File: src/rtl/seu_ff_scrubber_pkg.sv
// Shared types for the triplicated-file scrubber: FSM encoding and replica count.
package p_hardisc;

    localparam int REPLICAS = 3;
    localparam int CNT_W    = 16;

    typedef enum logic [1:0] {
        IDLE = 2'd0,
        WAIT = 2'd1,
        READ = 2'd2,
        FIX  = 2'd3
    } scrub_state_t;

endpackage

File: src/rtl/seu_ff_rst.sv
// Resettable flip-flop bank; scrubber state lives here so fault injection can reach it.
module seu_ff_rst #(
    parameter int            W       = 1,
    parameter int            N       = 1,
    parameter logic [W-1:0]  RST_VAL = '0
) (
    input  logic                s_c_i,
    input  logic                s_r_i,
    input  logic [N-1:0][W-1:0] s_d_i,
    output logic [N-1:0][W-1:0] s_q_o
);

    always_ff @(posedge s_c_i or negedge s_r_i) begin
        if (!s_r_i) begin
            s_q_o <= {N{RST_VAL}};
        end else begin
            s_q_o <= s_d_i;
        end
    end

endmodule

File: src/rtl/seu_word_voter.sv
// Bitwise 2-of-3 majority over one word, plus any-mismatch and no-pair-agrees flags.
module seu_word_voter
    import p_hardisc::*;
#(
    parameter int W = 32
) (
    input  logic [W-1:0] s_rd_i [REPLICAS],
    output logic [W-1:0] s_v_o,
    output logic         s_mis_o,
    output logic         s_unc_o
);

    logic eq_ab;
    logic eq_ac;
    logic eq_bc;

    assign eq_ab = (s_rd_i[0] == s_rd_i[1]);
    assign eq_ac = (s_rd_i[0] == s_rd_i[2]);
    assign eq_bc = (s_rd_i[1] == s_rd_i[2]);

    assign s_v_o   = (s_rd_i[0] & s_rd_i[1]) | (s_rd_i[0] & s_rd_i[2]) | (s_rd_i[1] & s_rd_i[2]);
    assign s_mis_o = !(eq_ab && eq_bc);
    assign s_unc_o = !(eq_ab || eq_ac || eq_bc);

endmodule

File: src/rtl/seu_ff_scrubber.sv
// Background scrubber for a triplicated register file: periodically votes one entry
// and rewrites it when replicas disagree, yielding to core writes on the shared port.
//
// state | meaning
// IDLE  | scrubbing disabled, pointer retained
// WAIT  | counting idle cycles before the next step
// READ  | voting entry at ptr
// FIX   | writing voted word back to all replicas
module seu_ff_scrubber
    import p_hardisc::*;
#(
    parameter int W      = 32,
    parameter int N      = 32,
    parameter int ADDW   = $clog2(N),
    parameter int PERIOD = 64
) (
    input  logic             s_c_i,
    input  logic             s_r_i,
    input  logic             s_en_i,
    input  logic             s_we_i,
    input  logic [ADDW-1:0]  s_wa_i,
    input  logic [W-1:0]     s_d_i,
    input  logic [W-1:0]     s_rd_i [REPLICAS],
    output logic [ADDW-1:0]  s_ra_o,
    output logic             s_we_o,
    output logic [ADDW-1:0]  s_wa_o,
    output logic [W-1:0]     s_wd_o,
    output logic             s_fix_o,
    output logic             s_unc_o,
    output logic             s_pass_o,
    output logic [CNT_W-1:0] s_fix_cnt_o,
    output logic             s_busy_o
);

    localparam logic [CNT_W-1:0] WAIT_LOAD = CNT_W'(PERIOD - 1);
    localparam logic [CNT_W-1:0] CNT_MAX   = '1;
    localparam logic [ADDW-1:0]  LAST      = ADDW'(N - 1);

    scrub_state_t     state_q;
    scrub_state_t     state_d;
    logic [1:0]       state_bits_q;
    logic [1:0]       state_bits_d;
    logic [ADDW-1:0]  ptr_q;
    logic [ADDW-1:0]  ptr_d;
    logic [W-1:0]     v_q;
    logic [W-1:0]     v_d;
    logic [CNT_W-1:0] wcnt_q;
    logic [CNT_W-1:0] wcnt_d;
    logic [CNT_W-1:0] fix_cnt_q;
    logic [CNT_W-1:0] fix_cnt_d;

    logic [W-1:0]     maj;
    logic             mis;
    logic             unc;
    logic             fix_wr;
    logic             advance;

    seu_word_voter #(.W(W)) u_voter (
        .s_rd_i  (s_rd_i),
        .s_v_o   (maj),
        .s_mis_o (mis),
        .s_unc_o (unc)
    );

    assign state_bits_d = state_d;
    assign state_q      = scrub_state_t'(state_bits_q);

    seu_ff_rst #(.W(2), .N(1)) u_state_ff (
        .s_c_i (s_c_i),
        .s_r_i (s_r_i),
        .s_d_i (state_bits_d),
        .s_q_o (state_bits_q)
    );

    seu_ff_rst #(.W(ADDW), .N(1)) u_ptr_ff (
        .s_c_i (s_c_i),
        .s_r_i (s_r_i),
        .s_d_i (ptr_d),
        .s_q_o (ptr_q)
    );

    seu_ff_rst #(.W(W), .N(1)) u_v_ff (
        .s_c_i (s_c_i),
        .s_r_i (s_r_i),
        .s_d_i (v_d),
        .s_q_o (v_q)
    );

    always_ff @(posedge s_c_i or negedge s_r_i) begin
        if (!s_r_i) begin
            wcnt_q    <= '0;
            fix_cnt_q <= '0;
        end else begin
            wcnt_q    <= wcnt_d;
            fix_cnt_q <= fix_cnt_d;
        end
    end

    always_comb begin
        state_d   = state_q;
        ptr_d     = ptr_q;
        v_d       = v_q;
        wcnt_d    = wcnt_q;
        fix_cnt_d = fix_cnt_q;
        fix_wr    = 1'b0;
        advance   = 1'b0;
        s_fix_o   = 1'b0;
        s_unc_o   = 1'b0;
        s_pass_o  = 1'b0;

        case (state_q)
            IDLE: begin
                if (s_en_i) begin
                    state_d = WAIT;
                    wcnt_d  = WAIT_LOAD;
                end
            end
            WAIT: begin
                if (!s_en_i) begin
                    state_d = IDLE;
                end else if (wcnt_q == '0) begin
                    state_d = READ;
                end else begin
                    wcnt_d = wcnt_q - CNT_W'(1);
                end
            end
            READ: begin
                // A core write in flight may be changing the entry; retry next cycle.
                if (!s_en_i) begin
                    state_d = IDLE;
                end else if (!s_we_i) begin
                    v_d = maj;
                    if (!mis) begin
                        advance = 1'b1;
                        state_d = WAIT;
                        wcnt_d  = WAIT_LOAD;
                    end else begin
                        state_d = FIX;
                        s_unc_o = unc;
                    end
                end
            end
            FIX: begin
                if (!s_we_i) begin
                    fix_wr  = 1'b1;
                    s_fix_o = 1'b1;
                    if (fix_cnt_q != CNT_MAX) begin
                        fix_cnt_d = fix_cnt_q + CNT_W'(1);
                    end
                    advance = 1'b1;
                    state_d = WAIT;
                    wcnt_d  = WAIT_LOAD;
                end else if (s_wa_i == ptr_q) begin
                    // Core overwrote the faulty entry, so the repair is moot.
                    advance = 1'b1;
                    state_d = WAIT;
                    wcnt_d  = WAIT_LOAD;
                end
            end
            default: begin
                state_d = IDLE;
            end
        endcase

        if (advance) begin
            if (ptr_q == LAST) begin
                ptr_d    = '0;
                s_pass_o = 1'b1;
            end else begin
                ptr_d = ptr_q + ADDW'(1);
            end
        end
    end

    always_comb begin
        s_we_o = 1'b0;
        s_wa_o = '0;
        s_wd_o = '0;
        if (s_we_i) begin
            s_we_o = 1'b1;
            s_wa_o = s_wa_i;
            s_wd_o = s_d_i;
        end else if (fix_wr) begin
            s_we_o = 1'b1;
            s_wa_o = ptr_q;
            s_wd_o = v_q;
        end
    end

    assign s_ra_o      = ptr_q;
    assign s_busy_o    = (state_q == READ) || (state_q == FIX);
    assign s_fix_cnt_o = fix_cnt_q;

endmodule

File: config.mk
export PLATFORM = asap7
export DESIGN_NAME = seu_ff_scrubber
export DESIGN_NICKNAME = d
export VERILOG_FILES = /design/src/rtl/seu_ff_scrubber_pkg.sv /design/src/rtl/seu_ff_rst.sv /design/src/rtl/seu_word_voter.sv /design/src/rtl/seu_ff_scrubber.sv
export SDC_FILE = /design/constraint.sdc
export NUM_CORES = 1
export LEC_CHECK = 0
export ABC_AREA = 1
export ABC_CLOCK_PERIOD_IN_PS = 790
export BUFFER_PORTS_ARGS = -buffer_cell BUFx2_ASAP7_75t_R
export CAP_MARGIN = 20
export CORE_MARGIN = 2
export CORE_UTILIZATION = 59
export CORNER = TC
export DETAILED_ROUTE_END_ITERATION = 6
export PLACE_DENSITY_LB_ADDON = 0.2
export SLEW_MARGIN = 0
export SYNTH_ARGS = -nofsm -noshare
export SYNTH_HDL_FRONTEND = slang
export SYNTH_HIERARCHICAL = 1
export SYNTH_MINIMUM_KEEP_SIZE = 0
export SYNTH_SLANG_ARGS = --single-unit
File: constraint.sdc
# times in ps, capacitances in fF
create_clock -name s_c_i -period 790 [get_ports s_c_i]
set_input_delay 79 -clock s_c_i [delete_from_list [all_inputs] [get_ports s_c_i]]
set_output_delay 79 -clock s_c_i [all_outputs]
set_load 1 [all_outputs]
# Yosys cells after proc, flatten, opt, wreduce, memory -nomap -nowiden
# Index checks and enable logic that the tools add are counted.
[totals]
register_bits = 71
wordCells = 82
[op_classes]
addsub = 3
eq_ne = 18
mux = 39
bitwise = 6
reduce_logical = 11
[op_table]
columns = ["op", "n"]
rows = [
  ["2-to-1 mux 16 bit", 8],
  ["AND 32 bit", 3],
  ["== test 32 bit", 3],
  ["2-to-1 mux 32 bit", 2],
  ["OR 32 bit", 2],
  ["case mux 16 bit (4 select lines)", 1],
  ["adder 16 x 1 -> 16 bit, second input constant", 1],
  ["zero test 16 bit", 1],
  ["2-to-1 mux 2 bit", 8],
  ["inequality test 16 bit, second input constant", 1],
  ["subtractor 16 x 1 -> 16 bit, second input constant", 1],
  ["2-to-1 mux 1 bit", 15],
  ["2-to-1 mux 5 bit", 3],
  ["inequality test 2 bit, second input constant", 5],
  ["inequality test 3 bit, second input constant", 3],
  ["case mux 2 bit (4 select lines)", 1],
  ["AND reduction 7 bit", 1],
  ["AND reduction 3 bit", 2],
  ["adder 5 x 1 -> 5 bit, second input constant", 1],
  ["== test 5 bit", 1],
  ["== test 5 bit, second input constant", 1],
  ["== test 2 bit, second input constant", 2],
  ["AND reduction 4 bit", 1],
  ["logical OR 1 bit", 3],
  ["7 further kinds", 7],
]

# Depth between registers and ports, before layout
[logic_depth]
ltp_word = 8
mapped_depth = 14

# By module
# The synthesis kept the hierarchy.
[modules_own_cells]
columns = ["mod", "instances", "cells_each", "area_per_inst_um2", "seq_area_each_um2"]
rows = [
  ["seu_ff_scrubber", 1, 425, 49.878, 12.131],
  ["seu_word_voter", 1, 223, 29.116, 0.000],
  ["seu_ff_rst (u_v_ff)", 1, 65, 14.507, 12.131],
  ["seu_ff_rst (u_ptr_ff)", 1, 11, 2.304, 1.895],
  ["seu_ff_rst (u_state_ff)", 1, 5, 0.948, 0.758],
]

# Worst setup path before layout
# No wires, ideal clock.
[synth_timing]
path_kind = "in2out"
from = "in s_rd_i[71] in the netlist's numbering"
to = "out s_pass_o"
arrival_time_ps = 298.4
t_required_ps = 711.0
path_slack_ps = 412.6
cell_stages = 10
path_buffers = 0
cell_sequence = "XOR2x2 > NOR2x1 > NAND2x1 > NOR2x1 > NAND2x2 > NOR2x2 > NAND2x1 > NOR2x1 > NOR2x1 > NOR3x1"
[synth_via]
elab_chain_cells = 7
[synth_rtl]
columns = ["item", "line_no", "text"]
rows = [
  ["start: declaration", "seu_ff_scrubber.sv:23", "input logic [W-1:0] s_rd_i [REPLICAS],"],
  ["== test 32 bit", "seu_word_voter.sv:17", "assign eq_ab = (s_rd_i[0] == s_rd_i[1]);"],
  ["logical AND 1 bit", "seu_word_voter.sv:22", "assign s_mis_o = !(eq_ab && eq_bc);"],
  ["2-to-1 mux 1 bit", "seu_ff_scrubber.sv:133", "if (!mis) begin"],
  ["2-to-1 mux 1 bit", "seu_ff_scrubber.sv:131", "end else if (!s_we_i) begin"],
  ["2-to-1 mux 1 bit", "seu_ff_scrubber.sv:129", "if (!s_en_i) begin"],
  ["case mux 1 bit (2 select lines)", "seu_ff_scrubber.sv:111", "case (state_q)"],
  ["2-to-1 mux 1 bit", "seu_ff_scrubber.sv:165", "if (advance) begin"],
  ["end: declaration", "seu_ff_scrubber.sv:30", "output logic s_pass_o,"],
]
# No other way between the ends.

# Final worst setup path
[layout_timing]
from = "reg u_state_ff/s_q_o[0] in the netlist's numbering"
to = "out s_pass_o"
[layout_via]
elab_chain_cells = 3
word_cells_on_any_way = 4
[layout_rtl]
columns = ["item", "line_no", "text"]
rows = [
  ["start: declaration", "seu_ff_rst.sv:10", "output logic [N-1:0][W-1:0] s_q_o"],
  ["start signal: assignment", "seu_ff_rst.sv:15", "s_q_o <= {N{RST_VAL}};"],
  ["start signal: assignment", "seu_ff_rst.sv:17", "s_q_o <= s_d_i;"],
  ["== test 2 bit", "seu_ff_scrubber.sv:111", ""],
  ["case mux 1 bit (2 select lines) (*)", "seu_ff_scrubber.sv:111", ""],
  ["2-to-1 mux 1 bit (*)", "seu_ff_scrubber.sv:165", ""],
]
# Every way passes the cells marked *; elsewhere a longest branch is shown, timed or not.

==> flow_metrics.env <==
export IMPL_syn_inst=729
export IMPL_fin_nets=1129
export IMPL_die_h_um=16.8
export IMPL_finalSetupTns_ps=0
export IMPL_slew_violations=0
export IMPL_max_freq_mhz=2090
export IMPL_synthTopCellsByArea="DFFASRHQNx1 28%, XOR2x2 13%, NOR2x1 8.7%"
export IMPL_yosys_area_top_type="DFFASRHQNx1"
export IMPL_first_iter_violations=151
export IMPL_cp_slowest_cell="DFFASRHQNx1"
export IMPL_drive_gt1_frac=0.432
export IMPL_fp_dieW_um=16.8
export IMPL_gr_usage_all_layers=0.0913
export IMPL_internal_power_uw=155
export IMPL_placed_area_um2=116
export IMPL_fp_coreArea_um2=158
export IMPL_detail_route_antenna_nets=0
export IMPL_num_vias=6938
export IMPL_p_sw_uw=88.7
export IMPL_die_area_um2=282
export IMPL_start_util=0.611
export IMPL_drt_m2_wl_um=711
export IMPL_ir_worst_vdd_mv=0.844
export IMPL_critical_path_class="reg2out"
export IMPL_m3_usage=0.178
export IMPL_r2r_start="u_state_ff/s_q_o[1]"
export IMPL_synth_seq_cells=71
export IMPL_comb_power_share=0.393
export IMPL_synth_seq_area_share=0.278
export IMPL_m4_length_um=281
export IMPL_path_clk_slew_ps=22
export IMPL_syn_cell_area_um2=96.8
export IMPL_power_density_mw_per_mm2=2080
export IMPL_r2r_cells=6
export IMPL_grt_m2_usage=0.177
export IMPL_clock_latency_ps=63
export IMPL_synth_ff_type="DFFASRHQNx1"
export IMPL_startpoint_type="flop"
export IMPL_cts_sinks=71
export IMPL_ff2ff_setup_slack_ps=387
export IMPL_grt_pass1_wl_um=3340
export IMPL_post_cts_setup_buffers=0
export IMPL_ctsHoldBuffers=0
export IMPL_routedWlPerCell_um=1.97
export IMPL_h_tree_depth=3
export IMPL_drc_errors=0
export IMPL_m3_length_um=982
export IMPL_cp_top_family="simple AND/OR/NAND/NOR gates"
export IMPL_clock_path_buffers=2
export IMPL_crit_chain="INVx3, INVx2, NAND2x1, OR3x1, BUFx3, NOR2x1, NOR2x1, NOR3x1, BUFx2"
export IMPL_grt_overflow_total=0
export IMPL_slowest_delay_ps=66
export IMPL_synth_most_common_cell="NOR2x1"
export IMPL_drt_pass1_iterations=4
export IMPL_io_pin_count=200
export IMPL_synth_warnings=36
export IMPL_share_seq_of_total_power=0.310
export IMPL_rr_endpoint="s_fix_cnt_o[0]"
export IMPL_switching_share=0.364
export IMPL_outcome="completed"
export IMPL_cp_num_buf_inv=4
export IMPL_hold_violations=0
export IMPL_required_ps=711
export IMPL_leakage_nw=92.5
export IMPL_synth_top_cell_area_share=0.278
export IMPL_rsz0062_at_grt="false"
export IMPL_cp_end_kind="output pin"
export IMPL_cts_root_buffer="BUFx4"
export IMPL_use_m4=0.0509
export IMPL_avgSynthCellArea_um2=0.133
export IMPL_antenna_cells=0
export IMPL_io_buffers=199
export IMPL_rows=46
export IMPL_cp_max_fo=34
export IMPL_synthDistinctLibCells=29
export IMPL_arrival_ps=398
export IMPL_fillCellCount=885
export IMPL_finClkSkew_ps=3.81
export IMPL_worst_path_most_repeated_cell="NOR2x1"
export IMPL_postLayoutCellArea_um2=118
export IMPL_finalCriticalPeriod_ps=477
export IMPL_cts_tree="done"
export IMPL_cts_resized=0
export IMPL_totalWireLength_um=2140
export IMPL_synth_common_cells="96 x NOR2x1, 76 x XOR2x2, 74 x NAND2x1"
export IMPL_first_global_vias=6701
export IMPL_setup_viol=0
export IMPL_busiest_layer="M3"
export IMPL_min_path_type="in2async"
export IMPL_fin_hold_ws_ps=55.2
export IMPL_max_slew_margin=0.225
export IMPL_hpwl_um=1790
export IMPL_via_per_inst=6.38
export IMPL_clkPwrFrac=0.298
export IMPL_numCtsBuffers=9
export IMPL_grt_max_degree=72
export IMPL_gp_congestion=0.563
export IMPL_area_growth_syn_to_layout_pct=21.5
export IMPL_synthArstFlopShare=1.00
export IMPL_maxCapViolCount=0
export IMPL_finalCritPeriodShare=0.604
export IMPL_worstMarginPinSlew_ps=248
[worst register-to-register path: stages (launching register included)]
cell and delay (ps):
DFFASRHQNx1 66, INVx3 18, AND2x2 35, NAND2x1 21
INVx1 106, OAI21x1 87, XOR2x2 52
[power groups by stage]
| stage | Sequential [mW] | Clock, mW | Combinational [mW] |
|---|---|---|---|
| CTS | 0.0756 | 0.0731 | 0.0962 |
| global placement | 0.0776 | 0 | 0.0948 |
| finish | 0.0755 | 0.0726 | 0.0957 |
| global route | 0.0757 | 0.0764 | 0.101 |
| detailed placement | 0.0777 | 0 | 0.0960 |
| floorplan | 0.0774 | 0 | 0.0661 |
[metal layers]
metal | part of all wire | vias to the layer above
M1 | - | 2698
M2 | 0.33 | 3691
M3 | 0.46 | 426
M4 | 0.13 | 123
M5 | 0.075 | 0
M6 | 0 | 0
M7 | 0 | -
[per-stage QoR]
step	power [mW]	std cells	setup slack (ps)	util
2_1_floorplan	0.143	796	413	-
3_3_place_gp	0.172	1071	331	0.730
3_5_place_dp	0.174	1073	325	0.732
4_1_cts	0.245	1087	311	0.742
5_1_grt	0.253	1087	294	0.742
6_report	0.244	1087	313	0.742
[state kept, by name, summed over array words and instances (netlist names)]
register,flops
wcnt_q,16
u_ptr_ff/s_q_o,5
u_state_ff/s_q_o,2
s_fix_cnt_o,16
u_v_ff/s_q_o,32
[how the worst max path moves through the flow]
stage | slack (ps) | endpoint | depth (start not counted) | startpoint
2_1_floorplan | 413 | s_pass_o | 10 | s_rd_i[71]
3_5_place_dp | 325 | s_wd_o[17] | 6 | s_we_i
3_3_place_gp | 331 | s_wd_o[18] | 6 | s_we_i
6_report | 313 | s_pass_o | 9 | u_state_ff/s_q_o[0]
5_1_grt | 294 | s_pass_o | 9 | u_state_ff/s_q_o[0]
4_1_cts | 311 | s_pass_o | 9 | u_state_ff/s_q_o[0]
[placed cells by master (no fill, tap or decap), types with 12 or more instances in the layout]
| cell type | n |
|---|---|
| NAND2x1 | 74 |
| TIEHIx1 | 71 |
| DFFASRHQNx1 | 71 |
| AO21x1 | 37 |
| AND3x1 | 12 |
| XOR2x1 | 40 |
| OAI21x1 | 48 |
| BUFx2 | 201 |
| AND2x2 | 40 |
| INVx3 | 40 |
| XOR2x2 | 76 |
| AO22x1 | 37 |
| INVx1 | 55 |
| MAJx2 | 32 |
| NOR2x1 | 96 |
[layout make-up]
class	count	area [um^2]	share of cell area
clock buffers	14	1.62	0.0138
inverters	98	5.50	0.0468
multi-input cells	537	62.6	0.533
flip-flops and latches	71	26.9	0.229
well taps	92	2.68	0.0228
tie cells	71	3.11	0.0264
repair buffers	204	15.1	0.129
[kinds of logic after synthesis]
group	synth area share
simple gates	0.247
compound gates	0.155
xor+xnor	0.202
buf+inv	0.0732
flops	0.278
fa+ha+maj	0.0434
other cells	0.00181
Power figures use the tool's default switching activity.
